$ cat src/rtl/tdc_meas_ctrl.sv
// tdc_meas_ctrl: measurement sequencer for one TDC channel.
// Arms the channel, runs the coarse timestamp counter, strobes the thermometer
// sample registers on a stop hit, waits for the encoder to settle, merges the
// clamped fine bin with the latched coarse count and hands the result to
// readout, then observes a dead time before re-arming.
// Optional feature macro: LOST_HIT_CNT_EN adds o_lost_cnt, a saturating count
// of hits dropped while busy.
//
// Readout handshake: o_out_valid is high for the whole EMIT state; o_out_data,
// o_out_rollover and o_out_fine_err do not change while o_out_valid is high;
// a transfer happens in the cycle where o_out_valid && i_out_ready, and
// o_out_valid never falls without such a transfer (except on reset).
module tdc_meas_ctrl #(
  parameter int COARSE_W    = 24,
  parameter int FINE_W      = 8,
  parameter int FINE_MAX    = 200,
  parameter int ENC_LAT     = 2,
  parameter int DEAD_CYCLES = 4
) (
  input  logic                         i_clk,
  input  logic                         i_rst,
  input  logic                         i_arm,
  input  logic                         i_hit,
  output logic                         o_capture_en,
  input  logic [FINE_W-1:0]            i_fine_bin,
  output logic                         o_out_valid,
  input  logic                         i_out_ready,
  output logic [COARSE_W+FINE_W-1:0]   o_out_data,
  output logic                         o_out_rollover,
  output logic                         o_out_fine_err,
  output logic                         o_busy,
`ifdef LOST_HIT_CNT_EN
  output logic [15:0]                  o_lost_cnt,
`endif
  output logic [2:0]                   o_dbg_state
);

  typedef enum logic [2:0] {
    S_IDLE    = 3'd0,
    S_ARMED   = 3'd1,
    S_CAPTURE = 3'd2,
    S_SETTLE  = 3'd3,
    S_EMIT    = 3'd4,
    S_DEAD    = 3'd5
  } state_t;

  localparam logic [FINE_W-1:0] FINE_MAX_V  = FINE_W'(FINE_MAX);
  localparam logic [7:0]        SETTLE_LAST = 8'(ENC_LAT - 1);
  localparam logic [7:0]        DEAD_LAST   = 8'((DEAD_CYCLES == 0) ? 0 : DEAD_CYCLES - 1);

  state_t                        r_state;
  state_t                        w_next;
  logic [COARSE_W-1:0]           r_coarse;
  logic [7:0]                    r_cnt;
  logic                          r_roll;
  logic                          r_out_roll;
  logic                          r_out_err;
  logic [COARSE_W+FINE_W-1:0]    r_data;
  logic                          w_hs;
  logic                          w_wrap;
  logic                          w_busy;
  logic                          w_fine_gt;
  logic [FINE_W-1:0]             w_fine_clamped;

  assign w_hs           = (r_state == S_EMIT) && i_out_ready;
  // A wrap is only a real wrap when the counter keeps running next cycle.
  assign w_wrap         = (r_state != S_IDLE) && (w_next != S_IDLE) && (&r_coarse);
  assign w_fine_gt      = i_fine_bin > FINE_MAX_V;
  assign w_fine_clamped = w_fine_gt ? FINE_MAX_V : i_fine_bin;

  // State register.
  always_ff @(posedge i_clk) begin
    if (i_rst) r_state <= S_IDLE;
    else       r_state <= w_next;
  end

  // Next-state logic; arm low in ARMED wins over a simultaneous hit.
  always_comb begin
    w_next = r_state;
    case (r_state)
      S_IDLE:    if (i_arm) w_next = S_ARMED;
      S_ARMED: begin
        if (!i_arm)     w_next = S_IDLE;
        else if (i_hit) w_next = S_CAPTURE;
      end
      S_CAPTURE: w_next = S_SETTLE;
      S_SETTLE:  if (r_cnt == SETTLE_LAST) w_next = S_EMIT;
      S_EMIT: begin
        if (i_out_ready) begin
          if (DEAD_CYCLES == 0) w_next = i_arm ? S_ARMED : S_IDLE;
          else                  w_next = S_DEAD;
        end
      end
      S_DEAD:    if (r_cnt == DEAD_LAST) w_next = i_arm ? S_ARMED : S_IDLE;
      default:   w_next = S_IDLE;
    endcase
  end

  // Moore outputs decoded from the current state.
  always_comb begin
    o_capture_en = (r_state == S_CAPTURE);
    o_out_valid  = (r_state == S_EMIT);
    w_busy       = (r_state == S_CAPTURE) || (r_state == S_SETTLE) ||
                   (r_state == S_EMIT)    || (r_state == S_DEAD);
    o_busy       = w_busy;
    o_dbg_state  = r_state;
  end

  // Per-state cycle counter for SETTLE and DEAD; restarts on every transition.
  always_ff @(posedge i_clk) begin
    if (i_rst)                   r_cnt <= '0;
    else if (w_next != r_state)  r_cnt <= '0;
    else if (r_state == S_SETTLE || r_state == S_DEAD) r_cnt <= r_cnt + 8'd1;
  end

  // Coarse timestamp: zero in IDLE (and when heading there), free-running otherwise.
  always_ff @(posedge i_clk) begin
    if (i_rst)                                    r_coarse <= '0;
    else if (r_state == S_IDLE || w_next == S_IDLE) r_coarse <= '0;
    else                                          r_coarse <= r_coarse + 1'b1;
  end

  // Sticky rollover flag; the emitting handshake clears it unless a wrap coincides.
  always_ff @(posedge i_clk) begin
    if (i_rst)       r_roll <= 1'b0;
    else if (w_hs)   r_roll <= w_wrap;
    else if (w_wrap) r_roll <= 1'b1;
  end

  // Result assembly: coarse latched on the accepted hit, fine sampled in the last SETTLE cycle.
  always_ff @(posedge i_clk) begin
    if (i_rst) begin
      r_data     <= '0;
      r_out_err  <= 1'b0;
      r_out_roll <= 1'b0;
    end else begin
      if (r_state == S_ARMED && i_arm && i_hit)
        r_data[COARSE_W+FINE_W-1:FINE_W] <= r_coarse;
      if (r_state == S_SETTLE && r_cnt == SETTLE_LAST) begin
        r_data[FINE_W-1:0] <= w_fine_clamped;
        r_out_err          <= w_fine_gt;
        r_out_roll         <= r_roll | w_wrap;
      end
    end
  end

  assign o_out_data     = r_data;
  assign o_out_rollover = r_out_roll;
  assign o_out_fine_err = r_out_err;

`ifdef LOST_HIT_CNT_EN
  logic [15:0] r_lost;

  // Saturating count of hits that arrive while a measurement is in flight.
  always_ff @(posedge i_clk) begin
    if (i_rst)                                       r_lost <= '0;
    else if (r_state == S_IDLE && w_next == S_ARMED) r_lost <= '0;
    else if (i_hit && w_busy && r_lost != 16'hFFFF)  r_lost <= r_lost + 16'd1;
  end

  assign o_lost_cnt = r_lost;
`endif

endmodule

$ cat config.mk
export PLATFORM = asap7
export DESIGN_NAME = tdc_meas_ctrl
export DESIGN_NICKNAME = d
export VERILOG_FILES = /design/src/rtl/tdc_meas_ctrl.sv
export SDC_FILE = /design/constraint.sdc
export NUM_CORES = 1
export LEC_CHECK = 0
export BUFFER_PORTS_ARGS = -buffer_cell BUFx2_ASAP7_75t_R
export CORE_MARGIN = 1
export CORE_UTILIZATION = 55
export CORNER = TC
export DETAILED_ROUTE_END_ITERATION = 12
export PLACE_DENSITY_LB_ADDON = 0.25
export SYNTH_ARGS = -nofsm -noshare
export SYNTH_HDL_FRONTEND = slang
export SYNTH_SLANG_ARGS = --single-unit
$ cat constraint.sdc
# times in ps, capacitances in fF
create_clock -name i_clk -period 390 [get_ports i_clk]
set_input_delay 78 -clock i_clk [delete_from_list [all_inputs] [get_ports i_clk]]
set_output_delay 78 -clock i_clk [all_outputs]
set_load 10 [all_outputs]
; ---- After elaboration in Yosys (flattened, before gate mapping)
; Cells that the tools add are included.
[op_classes]
mul = 0
shifts = 0
div = 0
n_lt_le_gt_ge = 1
n_bitwise = 1
eq_ne = 8
n_mux = 11
n_reduce_logical = 19
addsub = 2
[ops]
columns = operator, n
row1 = $add A24 B1 Y24 const B, 1
row2 = $reduce_and A24 Y1, 1
row3 = $mux W3, 6
row4 = $pmux W3 S6, 1
row5 = $add A8 B1 Y8 const B, 1
row6 = $eq A8 B1 Y1 const B, 1
row7 = $eq A8 B2 Y1 const B, 1
row8 = $gt A8 B8 Y1 const B, 1
row9 = $mux W8, 1
row10 = $eq A3 B2 Y1 const B, 2
row11 = $eq A3 B3 Y1 const B, 2
row12 = $logic_and A1 B1 Y1, 6
row13 = $logic_not A3 Y1, 2
row14 = $reduce_bool A3 Y1, 2
row15 = $logic_or A1 B1 Y1, 5
row16 = $reduce_or A2 Y1, 2
row17 = $eq A3 B1 Y1 const B, 1
row18 = $mux W1, 3
row19 = $ne A3 B3 Y1, 1
row20 = $reduce_bool A2 Y1, 1
row21 = $or A1 B1 Y1, 1
[totals]
latchBits = 0
register_bits = 70
mem_bits_ro = 0
ram_bits = 0
elab_cells = 50
memories = 0
input_bits = 13
out_inout_bits = 40

; ---- Logic depth before layout (Yosys ltp)
; Gate-level depths: netlist (run 1).
[depth]
word_depth = 8
mapped_depth = 8
ltp_nobuf = 5

; ---- Worst setup path before layout (run 1)
; No wires, ideal clock.
[synth_timing]
path_kind = register to register
from = reg r_coarse[4]
to = reg r_coarse[16]
arrival_time_ps = 299.7
stages_incl_launch_ff = 6
n_path_buf = 0
setup_time_ps = 20.2
required_time_ps = 369.8
slack_ps = 70.1
period_less_slack_ps = 319.9
cell_sequence = DFFHQNx1 -> OR5x1 -> OR4x2 -> OR5x1 -> XNOR2x2 -> AND3x2
[synth_via]
elab_chain_len = 1
[synth_lines]
columns = element, line
row1 = start: declaration, 53  ; logic [COARSE_W-1:0] r_coarse;
row2 = start signal: assignment, 120  ; else r_coarse <= r_coarse + 1'b1;
row3 = $add A24 B1 Y24, 120
; No other way between the ends.
; A chain may end at the register's enable or synchronous reset.

; ---- Final worst setup path (run 1)
[layout_timing]
from = reg r_state[0] (netlist: o_dbg_state[0])
to = out o_out_valid
[layout_via]
elab_chain_len = 1
[layout_lines]
columns = element, line
row1 = start: declaration, 51  ; state_t r_state;
row2 = start signal: assignment, 74  ; else r_state <= w_next;
row3 = $eq A3 B3 Y1, 102  ; o_out_valid = (r_state == S_EMIT);
row4 = end: declaration, 26  ; output logic o_out_valid,
; No other way between the ends.

==> results of run 1 <==
per-layer routing:
metal | vias up | part of all wire [%]
M6 | 0 | 0
M4 | 38 | 10
M1 | 1347 | -
M3 | 191 | 45
M7 | - | 0
M5 | 0 | 3.6
M2 | 1814 | 41
per-stage QoR:
step | instance area (µm²) | hold slack (ps) | std cells | power [W] | util [%]
after CTS | 53.23 | 30.05 | 477 | 0.0004035 | 65.08
after global placement | 51.67 | 59.79 | 463 | 0.0002726 | 63.17
after detailed placement | 51.67 | 60.21 | 463 | 0.0002729 | 63.17
after global routing | 53.23 | 26.18 | 477 | 0.0004113 | 65.08
after floorplan | 47.11 | 56.59 | 361 | 0.0002645 | -
final | 53.23 | 30.71 | 477 | 0.0004026 | 65.08
Yosys cell counts (all sizes together), types with 4 or more instances:
library cell	n	area (µm²)
OA21	4	0.4082
XNOR2	11	1.764
NOR2	7	0.6124
INV	58	2.581
AND4	26	2.770
DFFHQN	70	20.41
NAND2	23	2.012
AO21	26	2.274
AND3	17	1.531
OAI21	13	1.516
AND2	5	0.4374
OR2	6	0.5249
OA211	27	3.149
OR5	8	0.9331
BUF	23	1.764
OR4	11	1.137
OR3	12	1.050
kinds of logic (layout without fill, tap and decap cells):
logic type | Yosys count | after routing | share of synthesized area [%]
flops | 70 | 70 | 43.33
simple gates | 117 | 117 | 23.86
buf+inv | 81 | 131 | 9.223
xor+xnor | 13 | 13 | 4.426
compound gates | 80 | 80 | 19.16
final timing paths:
path             startpoint             end  slack [ps]  cells past startpoint
min           i_fine_bin[1]   o_out_data[1]          31                      2
max reg2reg  o_dbg_state[0]    r_coarse[10]          49                      6
min reg2reg  o_out_rollover  o_out_rollover          60                      1
max          o_dbg_state[0]     o_out_valid          37                      3
registers in the layout, indices dropped and copies added (netlist names):
register,flops
o_out_data,32
r_coarse,24
r_cnt,8
o_dbg_state,3
o_out_fine_err,1
o_out_rollover,1
r_roll,1
layout make-up:
type	count	area (µm²)	share of cell area, %
Inverter	58	2.581	4.848
Clock inverter	2	0.1458	0.2739
Timing Repair Buffer	59	4.403	8.272
Multi-Input combinational cell	210	22.35	41.99
Tap cell	66	1.925	3.615
Sequential cell	70	20.41	38.35
Clock buffer	12	1.414	2.657
power breakdown:
part | switching, W | internal, W | total (W)
clock network | 0.0000734 | 0.0000659 | 0.000139
registers | 0.00000208 | 0.000216 | 0.000218
logic | 0.0000308 | 0.0000148 | 0.0000456
total | 0.000106 | 0.000296 | 0.000403
==> summary.txt, run 1 <==
Status
  – Outcome: completed

Global route
  – Via count of the first global-routing pass: 3203
  – Global-route track usage on M2: 20.02%
  – M3 capacity usage during global routing: about 16%
  – Pin count of the biggest net entering global routing: 26
  – Most Crowded Layer GR: M2
  – GR Layer Usage M4: roughly 2.6%
  – Gr usage total: 8.500%
  – Global-route wire length before repair: 1407 µm
  – Global route overflow: 0

Finish
  – Most frequent standard cell in the layout excluding fill and tap cells: DFFHQNx1_ASAP7_75t_R
  – Net count reported at finish: 421
  – Share of layout cells above drive strength 1: 35.77%
  – Antenna fix cells: 0
  – Number of filler instances in the final layout: 442
  – Top library cells by usage in the layout, fill and taps aside: 70 x DFFHQNx1_ASAP7_75t_R, 61 x BUFx2_ASAP7_75t_R, 55 x INVx1_ASAP7_75t_R
  – Area growth from synthesis to layout: 13.00%

Drt
  – Via density per instance: 7.107
  – Number of vias after detailed routing: between 3000 and 4000
  – Residual DRC: 0
  – Avg WL per Cell: 1.742 µm
  – Routed wire length on M3: 377 µm
  – Detail Route Antenna Nets: 0
  – M4 routed wirelength: 85 µm
  – DRT M2 WL: ~340 µm
  – DRT Wirelength: 831 µm
  – Number of DRC markers after the initial detailed-route iteration: 101
  – Count of TritonRoute iterations in the first routing pass: 4

Yosys
  – Number of synthesized register bits: 70
  – Yosys synthesis warning count: 1
  – Fraction of registers with async set/reset: 0%
  – Portion of the post-synthesis area used by sequential elements: 43.33%
  – Average cell area after synthesis: 0.1305 µm²
  – Mapped cell area: 47.11 µm²
  – Number of distinct standard cells referenced by the synthesized netlist: 32
  – Post-synth net total: 374
  – Main flop type after synthesis: DFFHQNx1_ASAP7_75t_R
  – Instance count of the mapped netlist: 361

Clock tree
  – Post-CTS setup-driven buffer insertion count: 0
  – Post-cts gate resize count: 0
  – Root buffer cell: BUFx2_ASAP7_75t_R
  – CTS clock-pin slew for the worst setup and hold paths: about 37 ps
  – Max Buffers Root-to-Sink: 2
  – Number of hold-repair buffers added at the cts stage: 0
  – Number of buffers created by CTS: 9
  – H-tree depth: 3
  – CTS tree: built
  – Number of sinks driven by the clock tree: 70
  – Worst skew pair latency: ~64 ps

Setup path
  – Maximum cell stage delay along the critical path: slightly below 100 ps
  – Cell breakdown of the critical path: BUFx3 -> AND3x1 -> BUFx2
  – Worst path arrival time: 275 ps
  – Category of the worst setup path capture point: primary output
  – Required time of the worst setup path: 312 ps
  – Cell type of the slowest stage on the worst timing path: DFFHQNx1_ASAP7_75t_R
  – Dominant delay contributor by cell family on the critical path: flip-flops
  – Launching element type of the critical path: flip-flop
  – Biggest fanout along the worst timing path: 12
  – Type of the worst setup path: flip-flop to primary output
  – Count of buffer and inverter cells on the critical path: 2

Die
  – Vert. Die Dim: 11.25 µm
  – Number of top-level design ports: 53
  – Area inside the core boundary: 81.79 µm²
  – Area enclosed by the die boundary: roughly 130 µm²
  – Initial cell density of the core: 57.59%
  – Site row count: 33
  – Die Span X: about 11 µm

Timing
  – Accumulated negative setup slack: 0 ps
  – Achievable clock frequency: 2833 MHz
  – Number of failing setup endpoints in the final timing report: 0
  – Clock period minus final worst setup slack: 353.0 ps
  – Unrepaired setup endpoints after global routing: false
  – Final hold viol count: 0
  – Measured slew at the worst slew-check pin: 102.6 ps
  – Final Worst Setup Slack: 36.97 ps
  – Fraction of the cycle the final worst path needs: 90.52%
  – Final Max Tran Viols: 0
  – Worst Clk Skew: 6.620 ps
  – Worst slew slack as a fraction of its limit: around two thirds

Power
  – Leakage power total: 51.35 nW
  – Areal power density over the cells: 7563 nW/µm²
  – Worst VDD drop: 2935 µV

Placement
  – Half-perimeter wire length after detailed placement: 608.2 µm
  – Worst slack at placement: 54.51 ps
  – Total of buffers placed on input and output ports: 52
  – RePlAce Congestion: 0.5684

Run
  – Count of maximum capacitance violations: 0

Hold path
  – Min-delay worst type: input port to flip-flop
No activity file was read; power rests on OpenSTA's default activity.
==> run 2, diff against run 1 <==
==> constraint.sdc (replaced) <==
# times in ps, capacitances in fF
create_clock -name i_clk -period 410 [get_ports i_clk]
set_input_delay 82 -clock i_clk [delete_from_list [all_inputs] [get_ports i_clk]]
set_output_delay 82 -clock i_clk [all_outputs]
set_load 10 [all_outputs]
==> run 2 against run 1 <==
Sequential share of layout area decreased by 0.23 points; die area is the same; core utilization up 0.39 points.
==> summary.txt, run 2 (synthesized netlist as in run 1, its figures left out) <==
Placement
  – Half-perimeter wire length after detailed placement: 611.9 µm (+0.61%)
  – Total of buffers placed on input and output ports: 52 (unchanged)
  – Post-Place Cell Area: 51.58 µm² (-0.17%)
  – RePlAce Congestion: 0.5707 (+0.40%)

Power
  – Switching Share: 24.80% (-1.6 points)
  – Areal power density over the cells: 7561 nW/µm² (about the same)
  – Leakage power total: 51.79 nW (+0.86%)
  – Internal power: 0.0003045 W (+2.8%)
  – Relative contribution of combinational cells to total power: 10.6% (-0.7 points)
  – Sequential Power Share: 51.1% (-3.0 points)
  – Power spent charging and discharging nets: 0.0001004 W (-5.5%)
  – Part of the power in the clock network: 38.2% (+3.6 points)
  – Worst VDD drop: 2583 µV (-12%)

Drt
  – Via density per instance: 6.958 (-2.1%)
  – DRT Wirelength: 826 µm (-0.60%)
  – Number of DRC markers after the initial detailed-route iteration: 107 (+5.9%)
  – Count of TritonRoute iterations in the first routing pass: 4 (unchanged)
  – Residual DRC: 0 (unchanged)
  – Number of vias after detailed routing: 3326 (-1.9%)
  – Avg WL per Cell: 1.728 µm (-0.81%)
  – Detail Route Antenna Nets: 0 (unchanged)

Global route
  – Pin count of the biggest net entering global routing: 26 (unchanged)
  – Gr usage total: 8.391% (-0.11 points)
  – Global route overflow: 0 (unchanged)
  – Via count of the first global-routing pass: 3130 (-2.3%)
  – Global-route wire length before repair: 1383 µm (-1.7%)

Timing
  – Worst Clk Skew: 6.106 ps (-0.5140 ps)
  – Number of failing setup endpoints in the final timing report: 0 (unchanged)
  – Fraction of the cycle the final worst path needs: approximately 87%
  – Clock period minus final worst setup slack: roughly 350 ps
  – Measured slew at the worst slew-check pin: 170.4 ps (+67.78 ps)
  – Worst slew slack as a fraction of its limit: 46.76% (-21 points)
  – Final Max Tran Viols: 0 (unchanged)
  – Accumulated negative setup slack: 0 ps (unchanged)
  – Unrepaired setup endpoints after global routing: false
  – Final hold viol count: 0 (unchanged)
  – Achievable clock frequency: roughly 2800 MHz

Die
  – Vert. Die Dim: 11.25 µm (unchanged)
  – Initial cell density of the core: 57.59% (unchanged)
  – Area enclosed by the die boundary: 126.7 µm² (unchanged)
  – Site row count: 33 (unchanged)
  – Area inside the core boundary: 81.79 µm² (unchanged)
  – Die Span X: 11.25 µm (unchanged)
  – Number of top-level design ports: 53 (unchanged)

Status
  – Outcome: completed

Setup path
  – Count of buffer and inverter cells on the critical path: 2 (unchanged)
  – Dominant delay contributor by cell family on the critical path: flip-flops
  – Maximum cell stage delay along the critical path: 97 ps (about the same)
  – Launching element type of the critical path: flip-flop
  – Biggest fanout along the worst timing path: 11 (-1)
  – Category of the worst setup path capture point: primary output
  – Worst path arrival time: 273 ps (-2 ps)
  – Cell breakdown of the critical path: XNOR2x2 -> INVx1 -> BUFx2
  – Cell type of the slowest stage on the worst timing path: DFFHQNx1_ASAP7_75t_R
  – Required time of the worst setup path: 328 ps (+16 ps)
  – Type of the worst setup path: flip-flop to primary output

Clock tree
  – Post-CTS setup-driven buffer insertion count: 0 (unchanged)
  – H-tree depth: 3 (unchanged)
  – Worst skew pair latency: 64 ps (about the same)
  – CTS tree: built
  – Number of sinks driven by the clock tree: 70 (unchanged)
  – CTS clock-pin slew for the worst setup and hold paths: 35 ps (about the same)
  – Max Buffers Root-to-Sink: 2 (unchanged)
  – Post-cts gate resize count: 0 (unchanged)
  – Number of buffers created by CTS: 9 (unchanged)
  – Root buffer cell: BUFx2_ASAP7_75t_R
  – Number of hold-repair buffers added at the cts stage: 0 (unchanged)

Finish
  – Net count reported at finish: 420 (-0.24%)
  – Flip-flop count of the largest register, all copies and words added: 32 (unchanged)
  – Design area: 53.55 µm² (+0.60%)
  – Share of layout cells above drive strength 1: 35.92% (+0.16 points)
  – Most frequent standard cell in the layout excluding fill and tap cells: DFFHQNx1_ASAP7_75t_R
  – Top library cells by usage in the layout, fill and taps aside: 70 x DFFHQNx1_ASAP7_75t_R, 63 x BUFx2_ASAP7_75t_R, 55 x INVx1_ASAP7_75t_R
  – Area growth from synthesis to layout: 13.68%
  – Antenna fix cells: 0 (unchanged)

Run
  – Count of maximum capacitance violations: 0 (unchanged)

Hold path
  – Min-delay worst type: input port to flip-flop
-- run 2: per-layer routing --
metal	vias up	track usage, %	part of all wire, %	wire (µm)
M7	-	0	0	0
M6	0	0	0	0
M1	1347	-	-	-
M3	197	15.47	45	374
M4	40	2.679	11	90
M2	1742	19.80	40	329
M5	0	3.251	3.9	32
-- run 2: metrics by stage --
stage	std cells	worst slack (ps)	util, %	hold WS [ps]	power, W
after global placement	462	81.40	63.07	59.81	0.0002590
after global routing	478	45.72	65.47	30.30	0.0004139
after floorplan	361	90.12	-	56.59	0.0002516
final	478	55.01	65.47	34.51	0.0004049
after CTS	478	55.12	65.47	33.24	0.0004062
after detailed placement	462	76.73	63.07	58.26	0.0002593
-- run 2: final timing paths --
check        slack, ps      startpoint        endpoint  cells past startpoint
max                 55  o_dbg_state[2]          o_busy                      3
min                 35           i_rst  o_dbg_state[2]                      2
max reg2reg         72  o_dbg_state[0]    r_coarse[18]                      6
min reg2reg         58  o_out_rollover  o_out_rollover                      1
-- run 2: power by group through the flow --
stage	sequential, W	clock, W	combinational (W)
4_1_cts	0.000207	0.000156	0.0000432
3_5_place_dp	0.000216	0	0.0000431
6_report	0.000207	0.000155	0.0000430
2_1_floorplan	0.000215	0	0.0000364
3_3_place_gp	0.000216	0	0.0000429
5_1_grt	0.000207	0.000162	0.0000448
-- run 2: area by class of cell --
| cell class | instances | area [µm²] |
|---|---|---|
| flip-flops and latches | 70 | 20.41 |
| fillers | 465 | 28.24 |
| clock buffers | 16 | 1.968 |
| well taps | 66 | 1.925 |
| inverters | 58 | 2.581 |
| repair buffers | 58 | 4.316 |
| multi-input cells | 210 | 22.35 |
-- run 2: worst register-to-register path: cells and delay by family (launching register included) --
kind	cells	stage delay (ps)
flip-flops	1	93
buffers and inverters	2	68
AND/OR/NAND/NOR	4	165
==> run 3, diff against run 2 <==
==> constraint.sdc (replaced) <==
# times in ps, capacitances in fF
create_clock -name i_clk -period 364 [get_ports i_clk]
set_input_delay 72.8 -clock i_clk [delete_from_list [all_inputs] [get_ports i_clk]]
set_output_delay 72.8 -clock i_clk [all_outputs]
set_load 10 [all_outputs]
==> run 3 against run 2 <==
Clock-buffer cell count decreased by 4; critical path type unchanged; routed wire length decreased by 0.12%; critical path depth unchanged.
==> summary.txt, run 3 (synthesized netlist as in run 1, its figures left out) <==
Status
  – Outcome: completed

Setup path
  – Maximum cell stage delay along the critical path: 97 ps (about the same)
  – Worst path arrival time: 277 ps (+4 ps)
  – Required time of the worst setup path: 291 ps (-37 ps)
  – Type of the worst setup path: flip-flop to primary output
  – Launching element type of the critical path: flip-flop
  – Count of buffer and inverter cells on the critical path: 2 (unchanged)
  – Cell breakdown of the critical path: BUFx3 -> AND3x1 -> BUFx2
  – Cell type of the slowest stage on the worst timing path: DFFHQNx1_ASAP7_75t_R
  – Biggest fanout along the worst timing path: 11 (unchanged)
  – Category of the worst setup path capture point: primary output
  – Dominant delay contributor by cell family on the critical path: flip-flops

Timing
  – Final Max Tran Viols: 0 (unchanged)
  – Achievable clock frequency: approximately 2900 MHz
  – Unrepaired setup endpoints after global routing: false
  – Worst slew slack as a fraction of its limit: 68.39% (+22 points)
  – Fraction of the cycle the final worst path needs: 96.21%
  – Clock period minus final worst setup slack: between 300 and 400 ps
  – Measured slew at the worst slew-check pin: 101.1 ps (-69.22 ps)
  – Worst Clk Skew: 6.713 ps (+0.6067 ps)
  – Final Worst Setup Slack: 13.79 ps (-41.22 ps)
  – Number of failing setup endpoints in the final timing report: 0 (unchanged)
  – Final hold viol count: 0 (unchanged)
  – Accumulated negative setup slack: 0 ps (unchanged)

Finish
  – Most frequent standard cell in the layout excluding fill and tap cells: DFFHQNx1_ASAP7_75t_R
  – Area growth from synthesis to layout: 13.31%
  – Flip-flop count of the largest register, all copies and words added: 32 (unchanged)
  – Top library cells by usage in the layout, fill and taps aside: 70 x DFFHQNx1_ASAP7_75t_R, 61 x BUFx2_ASAP7_75t_R, 55 x INVx1_ASAP7_75t_R
  – Antenna fix cells: 0 (unchanged)
  – Share of layout cells above drive strength 1: 36.08% (+0.16 points)
  – Net count reported at finish: 421 (+0.24%)
  – Non-filler instance count after layout: 479 (+0.21%)

Global route
  – Global-route wire length before repair: 1350 µm (-2.4%)
  – Global route overflow: 0 (unchanged)
  – Pin count of the biggest net entering global routing: 33 (+27%)
  – Via count of the first global-routing pass: 3067 (-2.0%)
  – Gr usage total: 8.191% (-0.20 points)

Power
  – Areal power density over the cells: 8183 nW/µm² (+8.2%)
  – Leakage power total: 51.50 nW (-0.55%)
  – Overall Power: 0.0004368 W (+7.9%)
  – Worst VDD drop: 3302 µV (+28%)

Placement
  – RePlAce Congestion: 0.5765 (+1.0%)
  – Half-perimeter wire length after detailed placement: 600.5 µm (-1.9%)
  – Worst slack at placement: 34.86 ps (-41.87 ps)
  – Total of buffers placed on input and output ports: 52 (unchanged)
  – Cell count after placement: 463 (+0.22%)

Clock tree
  – Max Buffers Root-to-Sink: 2 (unchanged)
  – Number of hold-repair buffers added at the cts stage: 0 (unchanged)
  – Root buffer cell: BUFx2_ASAP7_75t_R
  – Post-cts gate resize count: 0 (unchanged)
  – Number of buffers created by CTS: 9 (unchanged)
  – CTS tree: built
  – Worst skew pair latency: 65 ps (about the same)
  – H-tree depth: 3 (unchanged)
  – CTS clock-pin slew for the worst setup and hold paths: 35 ps (about the same)
  – Number of sinks driven by the clock tree: 70 (unchanged)
  – Post-CTS setup-driven buffer insertion count: 0 (unchanged)

Die
  – Area inside the core boundary: 81.79 µm² (unchanged)
  – Number of top-level design ports: 53 (unchanged)
  – Initial cell density of the core: 57.59% (unchanged)
  – Vert. Die Dim: 11.25 µm (unchanged)
  – Site row count: 33 (unchanged)
  – Die Span X: 11.25 µm (unchanged)
  – Area enclosed by the die boundary: 126.7 µm² (unchanged)

Drt
  – DRT M2 WL: 338 µm (+2.7%)
  – Count of TritonRoute iterations in the first routing pass: 4 (unchanged)
  – Residual DRC: 0 (unchanged)
  – Routed wire length on M3: 368 µm (-1.6%)
  – Avg WL per Cell: 1.722 µm (-0.33%)
  – Detail Route Antenna Nets: 0 (unchanged)
  – Number of vias after detailed routing: 3365 (+1.2%)
  – DRT Wirelength: 825 µm (-0.12%)
  – M4 routed wirelength: 85 µm (-5.6%)
  – Via density per instance: 7.025 (+0.96%)
  – Number of DRC markers after the initial detailed-route iteration: 79 (-26%)

Hold path
  – Min-delay worst type: input port to flip-flop

Run
  – Count of maximum capacitance violations: 0 (unchanged)
run 3: path summary, 6_finish.rpt:
path                   from              to  slack, ps  depth (start not counted)
min reg2reg  o_out_rollover  o_out_rollover         59                          1
min           i_fine_bin[1]   o_out_data[1]         26                          2
max reg2reg     r_coarse[4]    r_coarse[16]         32                          5
max          o_dbg_state[0]     o_out_valid         14                          3
run 3: report_power, final:
part	internal, W	switching [W]
Sequential	0.000231	0.00000235
Combinational	0.0000158	0.0000328
Clock	0.0000727	0.0000822
run 3: stage by stage:
stage | util, % | cell area (µm²) | hold slack (ps)
after CTS | 65.26 | 53.38 | 24.82
final | 65.26 | 53.38 | 26.44
after global routing | 65.26 | 53.38 | 21.63
after global placement | 63.17 | 51.67 | 59.73
after detailed placement | 63.17 | 51.67 | 59.55
after floorplan | - | 47.11 | 56.59
run 3: layout make-up:
type                            count  area [µm²]
Inverter                           58       2.581
Multi-Input combinational cell    210       22.35
Clock buffer                       12       1.414
Tap cell                           66       1.925
Sequential cell                    70       20.41
Clock inverter                      4      0.2916
Fill cell                         444       28.42
Timing Repair Buffer               59       4.403
run 3: metal layers:
metal,up-vias,global-route usage (%),part of all wire (%)
M1,1349,-,-
M2,1784,19.63,41
M3,190,14.66,45
M4,42,2.711,10
M5,0,3.318,4.0
M6,0,0,0
M7,-,0,0
